## src/rtl/wb_pkg.sv

```systemverilog
// rtl/wb_pkg.sv - shared constants and types for the write-back stage
package wb_pkg;

  // RV64I major opcodes seen by write-back
  localparam logic [6:0] LOAD      = 7'b0000011;
  localparam logic [6:0] STORE     = 7'b0100011;
  localparam logic [6:0] BRANCH    = 7'b1100011;
  localparam logic [6:0] JAL       = 7'b1101111;
  localparam logic [6:0] JALR      = 7'b1100111;
  localparam logic [6:0] LUI       = 7'b0110111;
  localparam logic [6:0] AUIPC     = 7'b0010111;
  localparam logic [6:0] OP        = 7'b0110011;
  localparam logic [6:0] OP_IMM    = 7'b0010011;
  localparam logic [6:0] OP_32     = 7'b0111011;
  localparam logic [6:0] OP_IMM_32 = 7'b0011011;

  // Load width/sign selectors (func3)
  localparam logic [2:0] F3_LB  = 3'b000;
  localparam logic [2:0] F3_LH  = 3'b001;
  localparam logic [2:0] F3_LW  = 3'b010;
  localparam logic [2:0] F3_LD  = 3'b011;
  localparam logic [2:0] F3_LBU = 3'b100;
  localparam logic [2:0] F3_LHU = 3'b101;
  localparam logic [2:0] F3_LWU = 3'b110;

  // Idle write-back: addi x0 opcode aimed at x0, harmless to the register file
  localparam logic [6:0] NOP_OPCODE = OP_IMM;
  localparam logic [4:0] RD_ZERO    = 5'd0;

  typedef enum logic {IDLE, LOAD_WAIT} wb_state_e;

endpackage

```

## src/rtl/wb_load_align.sv

```systemverilog
// rtl/wb_load_align.sv - extracts and extends load data from a doubleword
module wb_load_align
  import wb_pkg::*;
(
  input  logic [2:0]  func3,
  input  logic [2:0]  offset,
  input  logic [63:0] rdata,
  output logic [63:0] result,
  output logic        misaligned
);

  logic [7:0]  byte_sel;
  logic [15:0] half_sel;
  logic [31:0] word_sel;

  // Lane selection; half/word indices drop low offset bits so they stay in range
  always_comb begin
    byte_sel = rdata[{offset, 3'b000} +: 8];
    half_sel = rdata[{offset[2:1], 4'b0000} +: 16];
    word_sel = rdata[{offset[2], 5'b00000} +: 32];
  end

  // Width/sign extension; func3 111 falls through to the doubleword case
  always_comb begin
    case (func3)
      F3_LB:   result = {{56{byte_sel[7]}}, byte_sel};
      F3_LBU:  result = {56'd0, byte_sel};
      F3_LH:   result = {{48{half_sel[15]}}, half_sel};
      F3_LHU:  result = {48'd0, half_sel};
      F3_LW:   result = {{32{word_sel[31]}}, word_sel};
      F3_LWU:  result = {32'd0, word_sel};
      default: result = rdata;
    endcase
  end

  // Natural-alignment check per access width
  always_comb begin
    case (func3)
      F3_LH, F3_LHU: misaligned = offset[0];
      F3_LW, F3_LWU: misaligned = |offset[1:0];
      F3_LD, 3'b111: misaligned = |offset;
      default:       misaligned = 1'b0;
    endcase
  end

endmodule

```

## src/rtl/wb_stage.sv

```systemverilog
// rtl/wb_stage.sv - RV64I write-back stage with variable-latency load wait
module wb_stage #(
  parameter int LOAD_TIMEOUT = 16,
  parameter int XLEN         = 64
) (
  input  logic            clk,
  input  logic            rst,
  input  logic            mem_valid,
  input  logic [6:0]      mem_opcode,
  input  logic [4:0]      mem_rd,
  input  logic [2:0]      mem_func3,
  input  logic [XLEN-1:0] mem_alu_result,
  input  logic [XLEN-1:0] mem_pc_plus4,
  input  logic            dmem_rvalid,
  input  logic [XLEN-1:0] dmem_rdata,
  output logic            stall,
  output logic [XLEN-1:0] wdata,
  output logic [4:0]      wrd,
  output logic [6:0]      wopcode,
  output logic            misalign,
  output logic            bus_err
);
  import wb_pkg::*;

  localparam int CNT_W = (LOAD_TIMEOUT > 1) ? $clog2(LOAD_TIMEOUT) : 1;
  localparam logic [CNT_W-1:0] TMO_LAST = CNT_W'(LOAD_TIMEOUT - 1);

  wb_state_e state, state_nxt;

  logic [CNT_W-1:0] cnt;
  logic [4:0]       cap_rd;
  logic [2:0]       cap_func3;
  logic [2:0]       cap_off;

  logic             is_load;
  logic [2:0]       align_func3;
  logic [2:0]       align_off;
  logic [XLEN-1:0]  ld_result;
  logic             ld_misaligned;
  logic             timed_out;

  logic [XLEN-1:0]  wdata_nxt;
  logic [4:0]       wrd_nxt;
  logic [6:0]       wopcode_nxt;
  logic             misalign_nxt;
  logic             bus_err_nxt;

  // The aligner sees live inputs in IDLE and the captured load while waiting
  always_comb begin
    is_load     = (mem_opcode == LOAD);
    align_func3 = (state == LOAD_WAIT) ? cap_func3 : mem_func3;
    align_off   = (state == LOAD_WAIT) ? cap_off : mem_alu_result[2:0];
    timed_out   = (cnt == TMO_LAST);
  end

  wb_load_align u_align (
    .func3      (align_func3),
    .offset     (align_off),
    .rdata      (dmem_rdata),
    .result     (ld_result),
    .misaligned (ld_misaligned)
  );

  // State register
  always_ff @(posedge clk or posedge rst) begin
    if (rst) state <= IDLE;
    else     state <= state_nxt;
  end

  // Next state: only an aligned load without same-cycle data enters the wait
  always_comb begin
    state_nxt = state;
    case (state)
      IDLE: begin
        if (mem_valid && is_load && !ld_misaligned && !dmem_rvalid)
          state_nxt = LOAD_WAIT;
      end
      LOAD_WAIT: begin
        if (dmem_rvalid || timed_out)
          state_nxt = IDLE;
      end
      default: state_nxt = IDLE;
    endcase
  end

  // Outputs: stall plus the values registered at the next edge (NOP by default)
  always_comb begin
    stall        = 1'b0;
    wdata_nxt    = '0;
    wrd_nxt      = RD_ZERO;
    wopcode_nxt  = NOP_OPCODE;
    misalign_nxt = 1'b0;
    bus_err_nxt  = 1'b0;
    case (state)
      IDLE: begin
        if (mem_valid) begin
          if (is_load) begin
            if (ld_misaligned) begin
              misalign_nxt = 1'b1;
            end else if (dmem_rvalid) begin
              wdata_nxt   = ld_result;
              wrd_nxt     = mem_rd;
              wopcode_nxt = LOAD;
            end else begin
              stall = 1'b1;
            end
          end else begin
            wopcode_nxt = mem_opcode;
            wrd_nxt     = mem_rd;
            case (mem_opcode)
              JAL, JALR:                  wdata_nxt = mem_pc_plus4;
              OP_32, OP_IMM_32:           wdata_nxt = {{(XLEN-32){mem_alu_result[31]}}, mem_alu_result[31:0]};
              LUI, AUIPC, OP, OP_IMM:     wdata_nxt = mem_alu_result;
              default:                    wrd_nxt   = RD_ZERO;
            endcase
          end
        end
      end
      LOAD_WAIT: begin
        stall = !dmem_rvalid;
        if (dmem_rvalid) begin
          wdata_nxt   = ld_result;
          wrd_nxt     = cap_rd;
          wopcode_nxt = LOAD;
        end else if (timed_out) begin
          bus_err_nxt = 1'b1;
        end
      end
      default: ;
    endcase
  end

  // Registered write-port outputs, load capture and timeout counter
  always_ff @(posedge clk or posedge rst) begin
    if (rst) begin
      wdata     <= '0;
      wrd       <= RD_ZERO;
      wopcode   <= NOP_OPCODE;
      misalign  <= 1'b0;
      bus_err   <= 1'b0;
      cnt       <= '0;
      cap_rd    <= RD_ZERO;
      cap_func3 <= 3'd0;
      cap_off   <= 3'd0;
    end else begin
      wdata    <= wdata_nxt;
      wrd      <= wrd_nxt;
      wopcode  <= wopcode_nxt;
      misalign <= misalign_nxt;
      bus_err  <= bus_err_nxt;
      if (state == IDLE && state_nxt == LOAD_WAIT) begin
        cap_rd    <= mem_rd;
        cap_func3 <= mem_func3;
        cap_off   <= mem_alu_result[2:0];
        cnt       <= '0;
      end else if (state == LOAD_WAIT && !dmem_rvalid) begin
        cnt <= cnt + 1'b1;
      end
    end
  end

endmodule

```

## config.mk

```make
export PLATFORM = ihp-sg13g2
export DESIGN_NAME = wb_stage
export DESIGN_NICKNAME = d
export VERILOG_FILES = /design/src/rtl/wb_pkg.sv /design/src/rtl/wb_load_align.sv /design/src/rtl/wb_stage.sv
export SDC_FILE = /design/constraint.sdc
export NUM_CORES = 1
export LEC_CHECK = 0
export ABC_CLOCK_PERIOD_IN_PS = 3100
export BUFFER_PORTS_ARGS = -buffer_cell sg13g2_buf_2
export CAP_MARGIN = 10
export CELL_PAD_IN_SITES_DETAIL_PLACEMENT = 0
export CELL_PAD_IN_SITES_GLOBAL_PLACEMENT = 2
export CORE_MARGIN = 30
export CORE_UTILIZATION = 30
export CTS_CLUSTER_DIAMETER = 60
export DETAILED_ROUTE_END_ITERATION = 8
export PLACE_DENSITY_LB_ADDON = 0.12
export SLEW_MARGIN = 10
export SYNTH_ARGS = -nofsm -noshare
export SYNTH_HDL_FRONTEND = slang
export SYNTH_SLANG_ARGS = --single-unit
```

## constraint.sdc

```tcl
create_clock -name clk -period 3.1 [get_ports clk]
set_input_delay 0.62 -clock clk [delete_from_list [all_inputs] [get_ports clk]]
set_output_delay 0.62 -clock clk [all_outputs]
set_load 0.01 [all_outputs]
```

---- Word-level counts from Yosys, hierarchy flattened ----
Index checks and enable logic that the tools add are counted.
cells by class
  reductions and logical operators ........ 19
  divide/modulo/power cells ............... 0
  mux-type cells .......................... 39
  $mul .................................... 0
  bitwise logic cells ..................... 1
  add/sub/neg operators ................... 1
  shift operators ......................... 3
  order comparisons ....................... 0
  equality and inequality tests ........... 17
operators with widths
  cell                                                                    count
  64-bit case mux with 6 select lines                                     1
  64-bit two-way mux                                                      4
  64-bit case mux with 3 select lines                                     1
  64-bit case mux with 2 select lines                                     1
  64-bit by 7-bit indexed part select with 16-bit output                  1
  64-bit by 7-bit indexed part select with 32-bit output                  1
  64-bit by 7-bit indexed part select with 8-bit output                   1
  5-bit two-way mux                                                       8
  7-bit by 5-bit equality test with 1-bit output (second input constant)  3
  7-bit by 6-bit equality test with 1-bit output (second input constant)  3
  7-bit equality test (second input constant)                             2
  7-bit two-way mux                                                       2
  7-bit case mux with 2 select lines                                      1
  1-bit two-way mux                                                       13
  3-bit equality test (second input constant)                             4
  2-bit OR reduction                                                      6
  5-bit case mux with 2 select lines                                      1
  4-bit two-way mux                                                       2
  8-bit OR reduction                                                      1
  7-bit by 2-bit equality test with 1-bit output (second input constant)  1
  3-bit by 2-bit equality test with 1-bit output (second input constant)  2
  3-bit two-way mux                                                       2
  1-bit logical AND                                                       5
  4-bit by 1-bit adder with 4-bit output (second input constant)          1
  other kinds (11)                                                        13
word-level totals
  output and inout port bits .............. 79
  flip-flop bits (word level) ............. 94
  logic and storage cells ................. 90
  ROM bits ................................ 0
  bits in latches ......................... 0
  memories ................................ 0
  bits in writable memories ............... 0

---- Depth between registers and ports, before layout ----
Gate-level depths: netlist of run 1.
  depth after elaboration ................. 11
  mapped depth ............................ 12
  depth with buffers taken out ............ 7

---- By module ----
From an unflattened synthesis of run 1, not the netlist that was laid out.
unflattened totals
  cells, all modules ...................... 761
  area, all modules ....................... 11881.1 um2
modules (own cells, without submodules)
  module         times used  area an instance (um2)  cells each
  wb_stage       1           7858.8                  415
  wb_load_align  1           4022.3                  346

---- Worst setup path before layout of run 1 ----
OpenSTA, ideal clock, no wires.
  kind .................................... in2out
  from .................................... in mem_opcode[6]
  to ...................................... out stall
  arrival time ............................ 1.545 ns
  slack ................................... 0.935 ns
  stages on the path ...................... 9
  buffers on the path ..................... 3
  required time ........................... 2.480 ns
  cells stage by stage .................... nand3b_1 -> nor4_2 -> and2_1 -> buf_2 -> nor2b_1 -> nand2b_1 -> buf_4 -> buf_4 -> nand2_1
between the ends
  longest elaborated chain between the ends .. 4
ends and longest elaborated chain
  what                                            RTL line        source
  start: declaration                              wb_stage.sv:9   input logic [6:0] mem_opcode,
  7-bit by 2-bit equality test with 1-bit output  wb_stage.sv:50  is_load = (mem_opcode == LOAD);
  1-bit two-way mux                               wb_stage.sv:97  if (is_load) begin
  1-bit two-way mux                               wb_stage.sv:96  if (mem_valid) begin
  1-bit case mux with 2 select lines              wb_stage.sv:94  case (state)
  end: declaration                                wb_stage.sv:16  output logic stall,
No other way between the ends.

---- Final worst setup path of run 1 ----
  from .................................... reg state
  to ...................................... out stall
between the ends
  longest elaborated chain between the ends .. 8
ends and longest elaborated chain
  what                                                                    RTL line             source
  start: declaration                                                      wb_stage.sv:28       wb_state_e state, state_nxt;
  start signal: assignment                                                wb_stage.sv:67       else state <= state_nxt;
  3-bit two-way mux                                                       wb_stage.sv:51       align_func3 = (state == LOAD_WAIT) ? cap_func3 : mem_func3;
  3-bit by 2-bit equality test with 1-bit output (tied with other cells)  wb_load_align.sv:38  case (func3)
  2-bit OR reduction                                                      wb_load_align.sv:38
  1-bit case mux with 3 select lines                                      wb_load_align.sv:38
  1-bit two-way mux                                                       wb_stage.sv:98       if (ld_misaligned) begin
  1-bit two-way mux                                                       wb_stage.sv:97
  1-bit two-way mux                                                       wb_stage.sv:96
  1-bit case mux with 2 select lines *                                    wb_stage.sv:94
Every way passes the cells marked *; elsewhere a longest branch is shown, timed or not.

==> results.cfg, run 1 <==
[global_routing]
grt_pass1_vias = 6770
grt_remaining_overflow = 0
grt_pass1_wl_mm = 57.4
antenna_found_initial = 0
grt_max_degree = 17
gr-usage-all-layers_pct = 8.74

[logic_synthesis]
synth_area_sq_mm = 0.0108
ys_top_cells_by_area = dfrbpq_1 (43%), mux2_1 (9.3%), nand2b_1 (7.7%), a22oi_1 (6.3%), nand3_1 (5.9%)
synth_fp_nets = 889
synthCells = 678
synth_top_area_share_pct = 42.7
yosys_warnings = 1
syn_avg_cell_area_sq_um = 15.9
yosysUniqueCellTypes = 31
synth_top_area_cell = dfrbpq_1
ys_seq_area_share_pct = 42.7
synth-seq-cells = 94

[floorplanning]
dieArea_sq_mm = 0.0623
nWellTaps = 0
die_h_um = 250
ios = 290
fp.coreArea_sq_mm = 0.0357
start_util_pct = 30.2
std_cell_rows = 50
dieWidth_um = 250

[hold_path]
worstHoldPathType = reg2reg
hp-start = cap_rd[1]$_DFFE_PP0P_

[timing]
finalMaxSlewViolations = 0
fin_skew_ns = 0.00803
min_period_over_period_pct = 82.9
hold_viol_final = 0
drv_fanout = 1
holdWs_ns = 0.289
fmax_mhz = 389
tns_ns = 0
worstMarginPinSlew_ns = 0.583
fin_crit_ns = 2.57
setup_viol = 0
rsz0062_at_grt = no
slew_headroom_pct = 76.7

[power_and_ir_drop]
sequentialPowerShare_pct = 53.0
leakage_nw = 1420
combPwrFrac_pct = 10.1
ir_drop_uv = 4060
power.density_mw_per_mm2 = 223
intPower_mw = 2.59
p_sw_share_pct = 17.8
pwr-share-clk_pct = 37.0
p_sw_uw = 562

[cts]
clk_latency_ns = 0.31
ctsResizeCount = 0
cts_inserted_buffers = 17
postCtsHoldBufs = 0
cts_buffer_depth = 2
htree_levels = 4
root_buffer = buf_8
tritoncts = built
post-cts-setup-buffers = 0
clock-sinks = 94
clkTransAtPathRegs_ns = 0.03

[detailed_routing]
wl_per_cell_um = 42.0
dr_wl_metal4_mm = 1.02
drc = 0
dr.pass1.iters = 4
wl_mm = 42.3
wl_metal3_mm = 21.7
routedLengthmetal2_mm = 19.6
antenna_left = 0
initialDrtViolationCount = 396
top_layer = Metal5
viasPerCell = 6.30
vias = 6329

[worst_setup_path]
reg2reg_from = state$_DFF_PP0_
rrSetupSlack_ns = 0.82
r2r_cells = 10
r2r-end = wdata[56]$_DFF_PP0_
critPathLaunch = state$_DFF_PP0_
cp_max_fo = 8
worst-setup-path-type = reg2out
cp_data_required_time_ns = 2.48
crit_path_end_kind = output port
cp.arrival_ns = 1.95
endpoint = stall
start_kind = flop

[job]
max-cap-violations = 0

[placement]
routabilityCongestion = 0.608
dp.final_hpwl_mm = 36.5
port_buffers = 289

[cells_and_area]
nets = 1216
areaGrowthSynthToFinish_pct = 31.3
final_common_cell = buf_2
drive_gt1_share_pct = 31.3
diodes = 0
mostFrequentLayoutCells = buf_2 (291), dfrbpq_1 (94), nand2b_1 (92)

[status]
violations = max-fanout violations
status = complete, but fails checks
## worst min-delay path by stage
stage                        to  slack [ns]  cells after the start
2_1_floorplan  wrd[0]$_DFF_PP0_        0.26                      2
3_3_place_gp   wrd[1]$_DFF_PP0_        0.27                      2
3_5_place_dp   wrd[3]$_DFF_PP0_        0.28                      2
4_1_cts        wrd[3]$_DFF_PP0_        0.29                      2
5_1_grt        wrd[1]$_DFF_PP0_        0.30                      2
6_report       wrd[1]$_DFF_PP0_        0.29                      2
## metrics by stage
step | util (%) | area, sq um | power, mW | worst slack, ns | instances
after floorplan | - | 10800 | 1.83 | 0.651 | 678
after global placement | 37.5 | 13400 | 2.00 | 0.657 | 986
after detailed placement | 37.5 | 13400 | 2.00 | 0.645 | 986
after CTS | 39.6 | 14200 | 3.17 | 0.484 | 1005
after global routing | 39.6 | 14200 | 3.25 | 0.303 | 1005
final | 39.6 | 14200 | 3.15 | 0.530 | 1005
## sequential cells by signal, summed over array words and instances (netlist names)
name / flops
bus_err: 1
wdata: 64
cap_rd: 5
state: 1
wopcode: 7
cap_off: 3
wrd: 5
cnt: 4
misalign: 1
cap_func3: 3
## routing by layer
metal | track usage, % | up-vias
Metal2 | 19.4 | 2991
Metal4 | 0 | 2
Metal1 | - | 3186
Metal3 | 15.9 | 150
Metal5 | 0 | -
## Yosys cell counts
| library cell | number |
|---|---|
| nor2b_1 | 9 |
| xnor2_1 | 4 |
| or3_1 | 8 |
| dfrbpq_1 | 94 |
| buf_8 | 3 |
| nand3b_1 | 5 |
| o21ai_1 | 47 |
| nand3_1 | 70 |
| mux2_2 | 1 |
| a21oi_2 | 2 |
| nand4_1 | 1 |
| nor3_2 | 2 |
| buf_4 | 10 |
| nor2_2 | 1 |
| nand2b_1 | 92 |
| nor3_1 | 3 |
| a21o_1 | 5 |
| a221oi_1 | 42 |
| or2_1 | 5 |
| nand2_1 | 27 |
| nor2_1 | 17 |
| and4_1 | 1 |
| inv_1 | 16 |
| a21oi_1 | 18 |
| a22oi_1 | 63 |
| nor4_1 | 1 |
| buf_1 | 39 |
| nor4_2 | 1 |
| mux2_1 | 55 |
| buf_2 | 18 |
| and2_1 | 18 |
## power by group through the flow
stage / Clock (mW) / Sequential [mW] / Combinational (mW)
6_report: 1.17 / 1.67 / 0.317
3_3_place_gp: 0 / 1.69 / 0.311
2_1_floorplan: 0 / 1.69 / 0.143
5_1_grt: 1.23 / 1.67 / 0.344
4_1_cts: 1.19 / 1.67 / 0.316
3_5_place_dp: 0 / 1.69 / 0.315
## layout make-up
| cell class | count | area (sq um) |
|---|---|---|
| inverters | 16 | 87.1 |
| clock inverters | 2 | 10.9 |
| clock buffers | 17 | 749 |
| flip-flops and latches | 94 | 4600 |
| multi-input cells | 498 | 5430 |
| repair buffers | 378 | 3270 |
| fillers | 2348 | 21600 |
## critical path, stage by stage, from the launching register on
cell and delay [ns]:
dfrbpq_1 0.20, buf_1 0.13, buf_1 0.15, buf_1 0.15
nor2b_1 0.28, and2_1 0.21, nor2b_1 0.12, nand2b_1 0.21
nand2_1 0.09, buf_2 0.10
## logic make-up (layout without fill, tap and decap cells)
group | count (synthesis) | after routing | synth area share, %
xor+xnor | 4 | 4 | 0.539
simple gates | 261 | 261 | 22.0
compound gates | 177 | 177 | 18.3
buf+inv | 86 | 413 | 6.95
mux | 56 | 56 | 9.44
flops | 94 | 94 | 42.7
Power figures use the tool's default switching activity.
==> run 2: changes to the inputs <==
--- a/config.mk
+++ b/config.mk
@@ -5,13 +5,13 @@
 export SDC_FILE = /design/constraint.sdc
 export NUM_CORES = 1
 export LEC_CHECK = 0
-export ABC_CLOCK_PERIOD_IN_PS = 3100
+export ABC_CLOCK_PERIOD_IN_PS = 2100
 export BUFFER_PORTS_ARGS = -buffer_cell sg13g2_buf_2
 export CAP_MARGIN = 10
 export CELL_PAD_IN_SITES_DETAIL_PLACEMENT = 0
 export CELL_PAD_IN_SITES_GLOBAL_PLACEMENT = 2
 export CORE_MARGIN = 30
-export CORE_UTILIZATION = 30
+export CORE_UTILIZATION = 27
 export CTS_CLUSTER_DIAMETER = 60
 export DETAILED_ROUTE_END_ITERATION = 8
 export PLACE_DENSITY_LB_ADDON = 0.12
==> constraint.sdc (replaced) <==
create_clock -name clk -period 2.1 [get_ports clk]
set_input_delay 0.42 -clock clk [delete_from_list [all_inputs] [get_ports clk]]
set_output_delay 0.42 -clock clk [all_outputs]
set_load 0.01 [all_outputs]
==> run 2 against run 1 <==
Sequential share of layout area fell by 0.50 points. Via count is 2.0% higher. Combinational power up 51%. Critical endpoint unchanged. Sequential cell count unchanged. Worst setup slack got worse by 0.29 ns. The flow still finishes with violations (max-fanout violations). Clock skew up 0.021 ns. Count of clock-buffer cells in the layout unchanged. Hold slack worse by 0.050 ns.
==> results.cfg, run 2 (synthesis results as in run 1) <==
[power_and_ir_drop]
intPower_mw = 3.83
power.density_mw_per_mm2 = 325
combPwrFrac_pct = 10.3
leakage_nw = 1630
p_sw_share_pct = 17.8
pwr-share-clk_pct = 36.9
sequentialPowerShare_pct = 52.8
p_sw_uw = 833
ir_drop_uv = 6130

[cells_and_area]
areaGrowthSynthToFinish_pct = 33.4
final_common_cell = buf_2
nets = 1235
final_cells = 1024
final_area_sq_mm = 0.0144
top_regs = wdata x64, wopcode x7
mostFrequentLayoutCells = buf_2 (298), dfrbpq_1 (93), buf_1 (93)
max_flop_register = wdata
largest_reg_flops = 64
regArea_sq_mm = 0.00461
nFillCells = 2592
diodes = 0
drive_gt1_share_pct = 32.7
multi_input_area_sq_mm = 0.00545

[cts]
cts_inserted_buffers = 17
clkTransAtPathRegs_ns = 0.03
root_buffer = buf_8
postCtsHoldBufs = 0
clock-sinks = 94
tritoncts = built
htree_levels = 4
cts_buffer_depth = 2
clk_latency_ns = 0.32

[timing]
fin_crit_ns = 1.86
finalMaxSlewViolations = 0
fmax_mhz = 537
worstMarginPinSlew_ns = 0.390
min_period_over_period_pct = 88.7
fin_skew_ns = 0.0287
slew_headroom_pct = 84.5
setup_viol = 0
hold_viol_final = 0
tns_ns = 0
rsz0062_at_grt = no
drv_fanout = 1
fin_ws_ns = 0.238

[floorplanning]
start_util_pct = 27.5
fp.coreArea_sq_mm = 0.0392
die_h_um = 260
dieArea_sq_mm = 0.0675
nWellTaps = 0
std_cell_rows = 52
ios = 290
dieWidth_um = 260

[global_routing]
grt_remaining_overflow = 0
antenna_found_initial = 0
grt_max_degree = 17
grt_pass1_wl_mm = 59.1
grt_pass1_vias = 6848
gr-usage-all-layers_pct = 8.16

[worst_setup_path]
start_kind = input port
worst-setup-path-type = in2out
cp.arrival_ns = 1.44
crit_path_end_kind = output port
cp_max_fo = 4
cp_data_required_time_ns = 1.68

[placement]
place_ws_ns = 0.137
placed_cell_area_sq_mm = 0.0136
dp.final_hpwl_mm = 37.3
routabilityCongestion = 0.616
port_buffers = 289
post-place-cells = 1004

[status]
violations = max-fanout violations
status = complete, but fails checks

[detailed_routing]
initialDrtViolationCount = 308
wl_per_cell_um = 41.9
antenna_left = 0
dr.pass1.iters = 5
vias = 6453
wl_mm = 43.0
drc = 0
viasPerCell = 6.30

[hold_path]
worstHoldPathType = in2reg

[job]
max-cap-violations = 0
run 2: per-layer routing:
layer,global-route usage [%],vias to the layer above,wire (um),part of all wire [%]
Metal1,-,3222,-,-
Metal2,17.7,3086,20000,47
Metal3,15.1,140,22000,51
Metal4,0.119,5,875,2.0
Metal5,0,-,23,0.054
run 2: cell type report:
type	instances	area share, %
clock inverters	2	0.0757
inverters	16	0.618
repair buffers	397	24.2
multi-input cells	498	37.9
clock buffers	17	5.21
flip-flops and latches	94	32.0
run 2: per-stage QoR:
stage          utilization [%]  hold slack [ns]  total power, mW
4_1_cts                   36.6            0.221             4.70
2_1_floorplan                -            0.263             2.70
3_3_place_gp              34.7            0.283             2.96
6_report                  36.7            0.239             4.67
3_5_place_dp              34.7            0.282             2.97
5_1_grt                   36.7            0.158             4.85
run 2: path summary, 6_finish.rpt:
kind                                            start                   end  slack (ns)  cells past startpoint
worst max register to register        state$_DFF_PP0_   wdata[47]$_DFF_PP0_        0.33                     10
worst min-delay path                    mem_opcode[0]  wopcode[0]$_DFF_PP1_        0.24                      2
min in group asynchronous                         rst      wrd[3]$_DFF_PP0_        0.40                      2
worst min register to register  cap_rd[2]$_DFFE_PP0P_      wrd[2]$_DFF_PP0_        0.29                      2
worst max-delay path                    mem_opcode[6]                 stall        0.24                      8
max in group asynchronous                         rst   wdata[16]$_DFF_PP0_        1.10                      4
run 2: worst max-delay path: stages:
cell and delay [ns]:
buf_2 0.07, nand3b_1 0.19, nor4_2 0.21, and2_1 0.18
nor2b_1 0.13, nand2b_2 0.09, nand2_2 0.05, buf_2 0.09
run 2: power groups by stage:
stage               registers [mW]  clock network [mW]  logic [mW]
floorplan                     2.49                   0       0.211
global placement              2.49                   0       0.473
detailed placement            2.49                   0       0.479
CTS                           2.47                1.75       0.480
global route                  2.46                1.86       0.523
finish                        2.47                1.72       0.480
run 2: repair_timing:
item,4_1_cts,5_1_grt
endpoints found under the setup margin,0,11
resized for setup,0,9
setup buffers,0,1
==> run 3: changes to the inputs <==
--- a/config.mk
+++ b/config.mk
@@ -14,7 +14,7 @@
 export CORE_UTILIZATION = 27
 export CTS_CLUSTER_DIAMETER = 60
 export DETAILED_ROUTE_END_ITERATION = 8
-export PLACE_DENSITY_LB_ADDON = 0.12
+export PLACE_DENSITY_LB_ADDON = 0.1
 export SLEW_MARGIN = 10
 export SYNTH_ARGS = -nofsm -noshare
 export SYNTH_HDL_FRONTEND = slang
==> run 3 against run 2 <==
The flow still finishes with violations (max-fanout violations). Sequential power is essentially flat. Combinational power is essentially flat. Utilization is essentially flat. Critical path depth grew 3. Register-to-register slack lost 0.13 ns. Non-clock buffer count shrank 4. Critical endpoint is now wdata[58]$_DFF_PP0_. Largest power group unchanged.
==> results.cfg, run 3 (synthesis results as in run 1) <==
[status]
violations = max-fanout violations
status = complete, but fails checks

[timing]
fin_crit_ns = 1.90
hold_viol_final = 0
slew_headroom_pct = 87.3
drv_fanout = 1
setup_viol = 0
holdWs_ns = 0.251
fin_ws_ns = 0.201
fmax_mhz = 527
min_period_over_period_pct = 90.4
rsz0062_at_grt = no
fin_skew_ns = 0.00370
tns_ns = 0
worstMarginPinSlew_ns = 0.319
finalMaxSlewViolations = 0

[detailed_routing]
viasPerCell = 6.24
wl_per_cell_um = 41.7
wl_mm = 42.6
initialDrtViolationCount = 328
drc = 0
vias = 6366
dr.pass1.iters = 6
antenna_left = 0

[cells_and_area]
fin_util_pct = 36.7
final_common_cell = buf_2
nets = 1231
drive_gt1_share_pct = 33.2
mostFrequentLayoutCells = buf_2 (306), dfrbpq_1 (94), nand2b_1 (92)
final_area_sq_mm = 0.0144
top_regs = wdata x64, wopcode x7
largest_reg_flops = 64
diodes = 0
final_cells = 1020
max_flop_register = wdata
areaGrowthSynthToFinish_pct = 33.3

[cts]
clk_latency_ns = 0.30
clkTransAtPathRegs_ns = 0.03
cts_buffer_depth = 2
root_buffer = buf_8
tritoncts = built
clock-sinks = 94
htree_levels = 4
cts_inserted_buffers = 17

[placement]
routabilityCongestion = 0.619
post-place-cells = 1000
place_ws_ns = 0.104
placed_cell_area_sq_mm = 0.0136
port_buffers = 289
dp.final_hpwl_mm = 37.3

[floorplanning]
nWellTaps = 0
start_util_pct = 27.5
die_h_um = 260
std_cell_rows = 52
fp.coreArea_sq_mm = 0.0392
dieWidth_um = 260
ios = 290
dieArea_sq_mm = 0.0675

[job]
max-cap-violations = 0

[worst_setup_path]
cp.arrival_ns = 2.08
worst-setup-path-type = reg2reg
start_kind = flop
r2r_cells = 11
cp_max_fo = 8
crit_path_end_kind = flop
cp_data_required_time_ns = 2.28

[global_routing]
antenna_found_initial = 0
grt_remaining_overflow = 0
grt_pass1_vias = 6848
grt_max_degree = 17
grt_pass1_wl_mm = 58.5
gr-usage-all-layers_pct = 8.06

[power_and_ir_drop]
leakage_nw = 1620
ir_drop_uv = 4980
power.density_mw_per_mm2 = 324
finalPower_mw = 4.66

[hold_path]
worstHoldPathType = in2reg
min_path_cells = 2
-- run 3: cell count changes in the layout (fill, tap and decap cells not counted), sizes merged --
cell,delta
buf,-4
-- run 3: cell type report --
| cell class | count | area (sq um) |
|---|---|---|
| fill | 2608 | 24800 |
| multi-input combinational | 498 | 5440 |
| sequential | 94 | 4600 |
| timing repair buffer | 393 | 3480 |
| clock buffer | 17 | 749 |
| inverter | 16 | 88.9 |
| clock inverter | 2 | 10.9 |
-- run 3: layer usage --
layer   track usage, %  routed length [um]
Metal4           0.107                 704
Metal5               0                   0
Metal2            17.3               20000
Metal3            15.0               21900
-- run 3: what timing repair did --
action / 4_1_cts / 5_1_grt
setup endpoints to repair: 0 / 3
resized for setup: 0 / 5
hold buffers: 0 / 0
setup buffers: 0 / 1
-- run 3: worst paths after layout --
kind,from,end,slack (ns)
setup / recovery,state$_DFF_PP0_,wdata[58]$_DFF_PP0_,0.20
hold / removal,mem_opcode[1],wopcode[1]$_DFF_PP1_,0.25
setup reg to reg,state$_DFF_PP0_,wdata[58]$_DFF_PP0_,0.20
hold reg to reg,cap_rd[4]$_DFFE_PP0P_,wrd[4]$_DFF_PP0_,0.28
max in group asynchronous,rst,wdata[43]$_DFF_PP0_,1.23
min in group asynchronous,rst,wopcode[4]$_DFF_PP1_,0.35
-- run 3: worst max-delay path, stage by stage, from the launching register on --
cell      delay, ns
dfrbpq_1       0.21
buf_1          0.14
buf_1          0.18
nor2b_1        0.10
a21oi_1        0.19
o21ai_1        0.10
a21oi_2        0.15
a21o_1         0.16
buf_2          0.17
buf_1          0.18
nand3_1        0.13
nand3_1        0.06
-- run 3: power by group --
group / internal (mW) / switching [mW]
logic: 0.230 / 0.251
clock network: 1.14 / 0.565
registers: 2.46 / 0.00811
